==> src/rtl/mips_mem_pkg.sv <==
// Shared MIPS memory-side definitions.
// Holds the data-memory responder FSM state type, the machine word width and
// the byte-offset width of a word address, plus the address legality check
// used by the data-memory responder.
package mips_mem_pkg;

  localparam int WORD_W     = 32;
  localparam int BYTE_OFF_W = 2;

  typedef enum logic [1:0] {
    IDLE = 2'd0,
    WAIT = 2'd1,
    RESP = 2'd2
  } mem_state_e;

  // A byte address is illegal when it is not word aligned or when its word
  // index lies at or beyond the end of the array. The index comparison is
  // done on the full 30-bit word index, so high addresses never alias.
  function automatic logic addr_err(input logic [WORD_W-1:0] addr,
                                    input int unsigned       depth);
    logic [WORD_W-1:0] word_idx;
    word_idx = {{BYTE_OFF_W{1'b0}}, addr[WORD_W-1:BYTE_OFF_W]};
    return (addr[BYTE_OFF_W-1:0] != '0) || (word_idx >= depth);
  endfunction

endpackage

==> src/rtl/dmem_responder_if.sv <==
// Request/response bus between a data-memory initiator and dmem_responder.
//   req_valid/req_ready  : request handshake
//   req_write            : 1 = store word, 0 = load word
//   req_addr/req_wdata   : byte address and store data
//   resp_valid/resp_ready: response handshake
//   resp_rdata/resp_err  : load data (0 for stores/errors), error flag
// Modports: master = initiator side, slave = responder side.
interface dmem_responder_if;
  import mips_mem_pkg::*;

  logic              req_valid;
  logic              req_ready;
  logic              req_write;
  logic [WORD_W-1:0] req_addr;
  logic [WORD_W-1:0] req_wdata;
  logic              resp_valid;
  logic              resp_ready;
  logic [WORD_W-1:0] resp_rdata;
  logic              resp_err;

  modport master (
    output req_valid, req_write, req_addr, req_wdata, resp_ready,
    input  req_ready, resp_valid, resp_rdata, resp_err
  );

  modport slave (
    input  req_valid, req_write, req_addr, req_wdata, resp_ready,
    output req_ready, resp_valid, resp_rdata, resp_err
  );

endinterface

==> src/rtl/dmem_responder_ram_array.sv <==
// Word storage for the data-memory responder: DEPTH x WORD_W, one synchronous
// write port and one combinational read port. Contents are not reset.
// Ports:
//   clk   : write clock
//   we    : write enable
//   waddr : word index written on the rising edge when we=1
//   wdata : word written
//   raddr : word index read combinationally
//   rdata : word at raddr
module ram_array
  import mips_mem_pkg::*;
#(
  parameter int DEPTH = 64,
  parameter int AW    = (DEPTH > 1) ? $clog2(DEPTH) : 1
) (
  input  logic              clk,
  input  logic              we,
  input  logic [AW-1:0]     waddr,
  input  logic [WORD_W-1:0] wdata,
  input  logic [AW-1:0]     raddr,
  output logic [WORD_W-1:0] rdata
);

  logic [WORD_W-1:0] mem [DEPTH];

  always_ff @(posedge clk) begin
    if (we) mem[waddr] <= wdata;
  end

  assign rdata = mem[raddr];

endmodule

==> src/rtl/dmem_responder.sv <==
// Data-memory responder with a programmable number of wait states.
// One request is outstanding at a time: IDLE accepts, WAIT counts down the
// wait states, RESP presents the response until the initiator takes it.
// Misaligned or out-of-range addresses return resp_err=1 and never write.
// Ports:
//   clk   : sole clock, rising edge
//   reset : asynchronous, active-low reset
//   bus   : dmem_responder_if.slave request/response bus
// Parameters:
//   DEPTH       : number of 32-bit words held
//   WAIT_CYCLES : wait states between accept and response (0..15)
module dmem_responder
  import mips_mem_pkg::*;
#(
  parameter int DEPTH       = 64,
  parameter int WAIT_CYCLES = 2
) (
  input  logic             clk,
  input  logic             reset,
  dmem_responder_if.slave  bus
);

  localparam int AW = (DEPTH > 1) ? $clog2(DEPTH) : 1;
  localparam logic [3:0] WAIT_LOAD = (WAIT_CYCLES > 0) ? 4'(WAIT_CYCLES - 1) : 4'd0;

  mem_state_e        state_q, state_d;
  logic [3:0]        cnt_q, cnt_d;
  logic              lat_write_q;
  logic [WORD_W-1:0] lat_addr_q;
  logic [WORD_W-1:0] lat_wdata_q;
  logic [WORD_W-1:0] rdata_q;
  logic              err_q;

  logic              accept;
  logic              enter_resp;
  logic              cur_write;
  logic              cur_err;
  logic [WORD_W-1:0] cur_addr;
  logic [WORD_W-1:0] cur_wdata;
  logic [AW-1:0]     cur_idx;
  logic              ram_we;
  logic [WORD_W-1:0] ram_rdata;

  // req_ready is gated by reset itself so it reads 0 while reset is held.
  assign bus.req_ready  = (state_q == IDLE) && reset;
  assign bus.resp_valid = (state_q == RESP);
  assign bus.resp_rdata = rdata_q;
  assign bus.resp_err   = err_q;

  assign accept = bus.req_valid && bus.req_ready;

  // With zero wait states the response is formed on the accept edge, before
  // the latches hold anything, so the live bus values stand in for them.
  assign cur_write = (state_q == IDLE) ? bus.req_write : lat_write_q;
  assign cur_addr  = (state_q == IDLE) ? bus.req_addr  : lat_addr_q;
  assign cur_wdata = (state_q == IDLE) ? bus.req_wdata : lat_wdata_q;
  assign cur_err   = addr_err(cur_addr, DEPTH);
  assign cur_idx   = cur_addr[AW+BYTE_OFF_W-1:BYTE_OFF_W];

  // The only memory write is on the edge entering RESP, so a request
  // abandoned by reset in WAIT never reaches the array.
  assign ram_we = enter_resp && cur_write && !cur_err;

  ram_array #(
    .DEPTH (DEPTH),
    .AW    (AW)
  ) u_ram (
    .clk   (clk),
    .we    (ram_we),
    .waddr (cur_idx),
    .wdata (cur_wdata),
    .raddr (cur_idx),
    .rdata (ram_rdata)
  );

  always_comb begin
    state_d    = state_q;
    cnt_d      = cnt_q;
    enter_resp = 1'b0;
    unique case (state_q)
      IDLE: begin
        if (accept) begin
          if (WAIT_CYCLES == 0) begin
            state_d    = RESP;
            enter_resp = 1'b1;
          end else begin
            state_d = WAIT;
            cnt_d   = WAIT_LOAD;
          end
        end
      end
      WAIT: begin
        if (cnt_q == 4'd0) begin
          state_d    = RESP;
          enter_resp = 1'b1;
        end else begin
          cnt_d = cnt_q - 4'd1;
        end
      end
      RESP: begin
        if (bus.resp_ready) state_d = IDLE;
      end
      default: state_d = IDLE;
    endcase
  end

  always_ff @(posedge clk or negedge reset) begin
    if (!reset) begin
      state_q <= IDLE;
      cnt_q   <= 4'd0;
    end else begin
      state_q <= state_d;
      cnt_q   <= cnt_d;
    end
  end

  always_ff @(posedge clk or negedge reset) begin
    if (!reset) begin
      lat_write_q <= 1'b0;
      lat_addr_q  <= '0;
      lat_wdata_q <= '0;
      rdata_q     <= '0;
      err_q       <= 1'b0;
    end else begin
      if (accept) begin
        lat_write_q <= bus.req_write;
        lat_addr_q  <= bus.req_addr;
        lat_wdata_q <= bus.req_wdata;
      end
      if (enter_resp) begin
        err_q   <= cur_err;
        rdata_q <= (cur_write || cur_err) ? '0 : ram_rdata;
      end else if ((state_q == RESP) && bus.resp_ready) begin
        err_q   <= 1'b0;
        rdata_q <= '0;
      end
    end
  end

endmodule

==> src/flat_wrapper.sv <==
// flat-port wrapper written by rule: the top's interface ports become plain ports
module dmem_responder_flat import mips_mem_pkg::*;
#(
  parameter int DEPTH       = 64,
  parameter int WAIT_CYCLES = 2
)
  (clk, reset, bus_req_valid, bus_req_write, bus_req_addr, bus_req_wdata, bus_resp_ready, bus_req_ready, bus_resp_valid, bus_resp_rdata, bus_resp_err);
  dmem_responder_if bus_i ();
  input  logic clk;
  input  logic reset;
  input wire logic [$bits(bus_i.req_valid)-1:0] bus_req_valid;
  input wire logic [$bits(bus_i.req_write)-1:0] bus_req_write;
  input wire logic [$bits(bus_i.req_addr)-1:0] bus_req_addr;
  input wire logic [$bits(bus_i.req_wdata)-1:0] bus_req_wdata;
  input wire logic [$bits(bus_i.resp_ready)-1:0] bus_resp_ready;
  output wire logic [$bits(bus_i.req_ready)-1:0] bus_req_ready;
  output wire logic [$bits(bus_i.resp_valid)-1:0] bus_resp_valid;
  output wire logic [$bits(bus_i.resp_rdata)-1:0] bus_resp_rdata;
  output wire logic [$bits(bus_i.resp_err)-1:0] bus_resp_err;
  assign bus_i.req_valid = bus_req_valid;
  assign bus_i.req_write = bus_req_write;
  assign bus_i.req_addr = bus_req_addr;
  assign bus_i.req_wdata = bus_req_wdata;
  assign bus_i.resp_ready = bus_resp_ready;
  assign bus_req_ready = bus_i.req_ready;
  assign bus_resp_valid = bus_i.resp_valid;
  assign bus_resp_rdata = bus_i.resp_rdata;
  assign bus_resp_err = bus_i.resp_err;
  dmem_responder #(.DEPTH(DEPTH), .WAIT_CYCLES(WAIT_CYCLES)) u_core (.clk(clk), .reset(reset), .bus(bus_i));
endmodule
==> config.mk <==
export PLATFORM = ihp-sg13g2
export DESIGN_NAME = dmem_responder_flat
export DESIGN_NICKNAME = d
export VERILOG_FILES = /design/src/rtl/mips_mem_pkg.sv /design/src/rtl/dmem_responder_if.sv /design/src/rtl/dmem_responder_ram_array.sv /design/src/rtl/dmem_responder.sv /design/src/flat_wrapper.sv
export SDC_FILE = /design/constraint.sdc
export NUM_CORES = 2
export LEC_CHECK = 0
export BUFFER_PORTS_ARGS = -buffer_cell sg13g2_buf_2
export CAP_MARGIN = 20
export CORE_ASPECT_RATIO = 2
export CORE_MARGIN = 22
export CORE_UTILIZATION = 29
export DETAILED_ROUTE_END_ITERATION = 10
export SYNTH_ARGS = -nofsm -noshare
export SYNTH_HDL_FRONTEND = slang
export SYNTH_HIERARCHICAL = 1
export SYNTH_SLANG_ARGS = --single-unit
==> constraint.sdc <==
create_clock -name clk -period 3.1 [get_ports clk]
set_input_delay 0.465 -clock clk [delete_from_list [all_inputs] [get_ports clk]]
set_output_delay 0.465 -clock clk [all_outputs]
set_load 0.1 [all_outputs]
==> impl_metrics.env <==
export IMPL_die_area_mm2=0.706
export IMPL_yosys_top_cells_count="mux2_1, dfrbpq_1, mux4_1, buf_1, buf_8"
export IMPL_rr_worst_depth=10
export IMPL_seq_area_mm2=0.105
export IMPL_synth_top_area_cell="dfrbpq_1"
export IMPL_ys_warn_count=5
export IMPL_crit_chain="or2_1, mux2_1, buf_8, buf_1, nand2b_1, buf_1, o21ai_1, o21ai_1, a21o_1, a21o_1"
export IMPL_synth_cells=6221
export IMPL_cts_setup_buffers=0
export IMPL_num_rows=296
export IMPL_ys_ff_latch=2152
export IMPL_gr_usage_all_layers_pct=7.65
export IMPL_cts_tree="built"
export IMPL_final_area_mm2=0.224
export IMPL_setup_violations=0
export IMPL_drive_gt1_share_pct=12.5
export IMPL_areaGrowthSynthToFinish_pct=22.8
export IMPL_hold_viol_final=0
export IMPL_rrSetupSlack_ns=0.24
export IMPL_holdPathStages=2
export IMPL_setup_tns_ns=0
export IMPL_clk_latency_ns=0.46
export IMPL_finalMaxSlewViolations=0
export IMPL_slowest_delay_ns=0.40
export IMPL_path_max_fanout=8
export IMPL_synth_most_common_cell="mux2_1"
export IMPL_drc=0
export IMPL_synth_top_area_share_pct=57.7
export IMPL_pwr_share_comb_pct=25.6
export IMPL_drt_iter0_drc=4217
export IMPL_seqPwrFrac_pct=43.3
export IMPL_final_nets=9372
export IMPL_multi_input_area_mm2=0.0669
export IMPL_port_buffers=103
export IMPL_pin_count=104
export IMPL_cts_buffers=342
export IMPL_grt_remaining_overflow=0
export IMPL_internal_power_mw=68.3
export IMPL_clkTransAtPathRegs_ns=0.03
export IMPL_p_sw_mw=20.4
export IMPL_cp_end_kind="register"
export IMPL_die_height_um=1170
export IMPL_cp_start_kind="register"
export IMPL_ys_flop_type="dfrbpq_1"
export IMPL_cts_sinks=2152
export IMPL_max_vdd_ir_drop_uv=11500
export IMPL_grt_max_degree=9
export IMPL_r2r_end="u_core/bus.resp_rdata[15]"
export IMPL_hp_class="input port to register"
export IMPL_required_ns=3.43
export IMPL_synth_distinct_cells=32
export IMPL_netlist_top_cells_area="dfrbpq_1, mux2_1, mux4_1"
export IMPL_wire_per_inst_um=46.4
export IMPL_initial_core_util_pct=29.1
export IMPL_place_hpwl_um=339000
export IMPL_power_density_mw_per_mm2=395
export IMPL_synthesis_area_mm2=0.183
export IMPL_status="finished clean"
export IMPL_drt_total_wl_um=434000
export IMPL_grt_pass1_vias=64000
export IMPL_period_share_pct=92.4
export IMPL_core_area_mm2=0.628
export IMPL_p_clk_share_pct=31.1
export IMPL_p_sw_share_pct=23.0
export IMPL_ant_nets=0
export IMPL_taps=0
export IMPL_slowest_stage="o21ai_1"
export IMPL_postSynthAreaPerCell_um2=29.4
export IMPL_cts_max_level=6
export IMPL_crit_arrival_ns=3.19
export IMPL_total_power_mw=88.7
export IMPL_worstHoldEndpoint="u_core/lat_wdata_q[27]"
export IMPL_period_needed_ns=2.86
export IMPL_ys_seq_area_share_pct=57.7
export IMPL_crit_type="register to register"
export IMPL_fp_dieW_um=605
export IMPL_max_slew_worst_pin_slew_ns=0.657
export IMPL_grt_pass1_wl_um=601000
export IMPL_min_from="bus_req_wdata[27]"
export IMPL_relSlewSlack_pct=73.8
export IMPL_antenna_found_initial=14
export IMPL_fmax_mhz=349
export IMPL_viasPerCell=6.50
export IMPL_cts_root_buf="buf_16"
export IMPL_place_congestion=0.476
export IMPL_fillCellCount=37300
export IMPL_vias=60800
export IMPL_fanout_violations=0
export IMPL_place_area_mm2=0.206
export IMPL_timing_rr_start="u_core/state_q[0]"
export IMPL_drv_cap=0
export IMPL_clock_path_buffers=4
export IMPL_rsz0062_at_grt="false"
export IMPL_drtPass1Iterations=5
export IMPL_leakagePower_nw=27000
export IMPL_clock_skew_final_ns=0.0304
## cell usage in the layout (no fill, tap or decap)
master	count
mux2_1	2194
dfrbpq_1	2152
tiehi	2048
buf_1	627
mux4_1	572
buf_16	481
buf_2	341
buf_8	230
buf_4	95
nor2_1	74
o21ai_1	66
a22oi_1	64
dlygate4sd3_1	52
nand2b_1	51
and2_1	46
a21oi_1	46
nand2_1	42
a21o_1	35
nor2b_1	31
a221oi_1	29
nand3_1	24
or2_1	8
nor4_1	8
nand4_1	8
inv_1	8
nor2_2	7
nor4_2	4
mux2_2	3
nor2b_2	2
antennanp	1
nor3_2	1
and3_2	1
inv_2	1
nand3b_1	1
## timing repair
action	4_1_cts	5_1_grt
endpoints found under the setup margin	0	12
hold buffers	20	32
resized for setup	0	2
hold endpoints to repair	20	32
## sequential cells by signal (all words and copies together), names as in the netlist
| name | cells |
|---|---|
| u_core/state_q | 2 |
| u_core/bus.resp_rdata | 32 |
| u_core/bus.resp_err | 1 |
| u_core/lat_addr_q | 32 |
| u_core/u_ram/mem | 2048 |
| u_core/cnt_q | 4 |
| u_core/lat_write_q | 1 |
| u_core/lat_wdata_q | 32 |
## worst max path at each step
stage                            from                         to  slack [ns]  cells after the start
floorplan            bus_req_addr[22]   u_core/u_ram/mem[46][10]        1.03                     13
global placement    u_core/state_q[0]  u_core/bus.resp_rdata[12]        0.02                     15
detailed placement  u_core/state_q[0]  u_core/bus.resp_rdata[12]        0.03                     15
CTS                 u_core/state_q[0]  u_core/bus.resp_rdata[31]        0.02                     13
global route        u_core/state_q[0]  u_core/bus.resp_rdata[12]        0.08                     14
finish              u_core/state_q[0]  u_core/bus.resp_rdata[15]        0.24                     10
## critical path: cells and delay by family (launching register included)
| kind | cells | cell delay, ns |
|---|---|---|
| muxes | 1 | 0.32 |
| and+or+nand+nor | 2 | 0.51 |
| DFF | 1 | 0.21 |
| buffers and inverters | 3 | 0.83 |
| AOI/OAI and AO/OA | 4 | 0.87 |
## power by group through the flow
stage          registers (mW)  logic [mW]  clock network, mW
5_1_grt                  38.4        24.0               28.6
2_1_floorplan            38.7        16.2                  0
6_report                 38.4        22.7               27.6
3_3_place_gp             38.7        22.6                  0
3_5_place_dp             38.7        22.8                  0
4_1_cts                  38.4        22.8               27.6
## per-layer routing
layer / track usage [%] / wire length, um / part of all wire, %
Metal5: 0 / 149 / 0.034
Metal4: 0.913 / 24200 / 5.6
Metal3: 9.50 / 151000 / 35
Metal2: 21.4 / 259000 / 60
## final cells by class
type / instances / share of cell area (%)
inverter: 9 / 0.0226
antenna: 1 / 0.00243
tie: 2048 / 6.62
multi-input combinational: 3317 / 29.8
sequential: 2152 / 47.0
clock buffer: 393 / 7.94
timing repair buffer: 1433 / 8.60
## stage by stage
| stage | setup WS (ns) | util [%] | hold WS [ns] | std cells |
|---|---|---|---|---|
| floorplan | 1.03 | - | 0.282 | 8268 |
| detailed placement | 0.0289 | 32.8 | 0.302 | 8907 |
| global placement | 0.0209 | 32.8 | 0.293 | 8907 |
| global route | 0.0807 | 35.7 | 0.000758 | 9353 |
| CTS | 0.0231 | 35.7 | 0.0000184 | 9320 |
| finish | 0.235 | 35.7 | 0.222 | 9353 |
## cells by family (layout without fill, tap and decap cells)
kind of cell | count (synthesis) | count (layout) | synth area share [%]
other | 1 | 2049 | 0.00397
muxes | 2769 | 2769 | 33.7
AOI/OAI and AO/OA | 240 | 240 | 1.41
buffers and inverters | 751 | 1835 | 5.67
and+or+nand+nor | 308 | 308 | 1.48
DFF | 2152 | 2152 | 57.7
(Power assumes the default switching activity.)
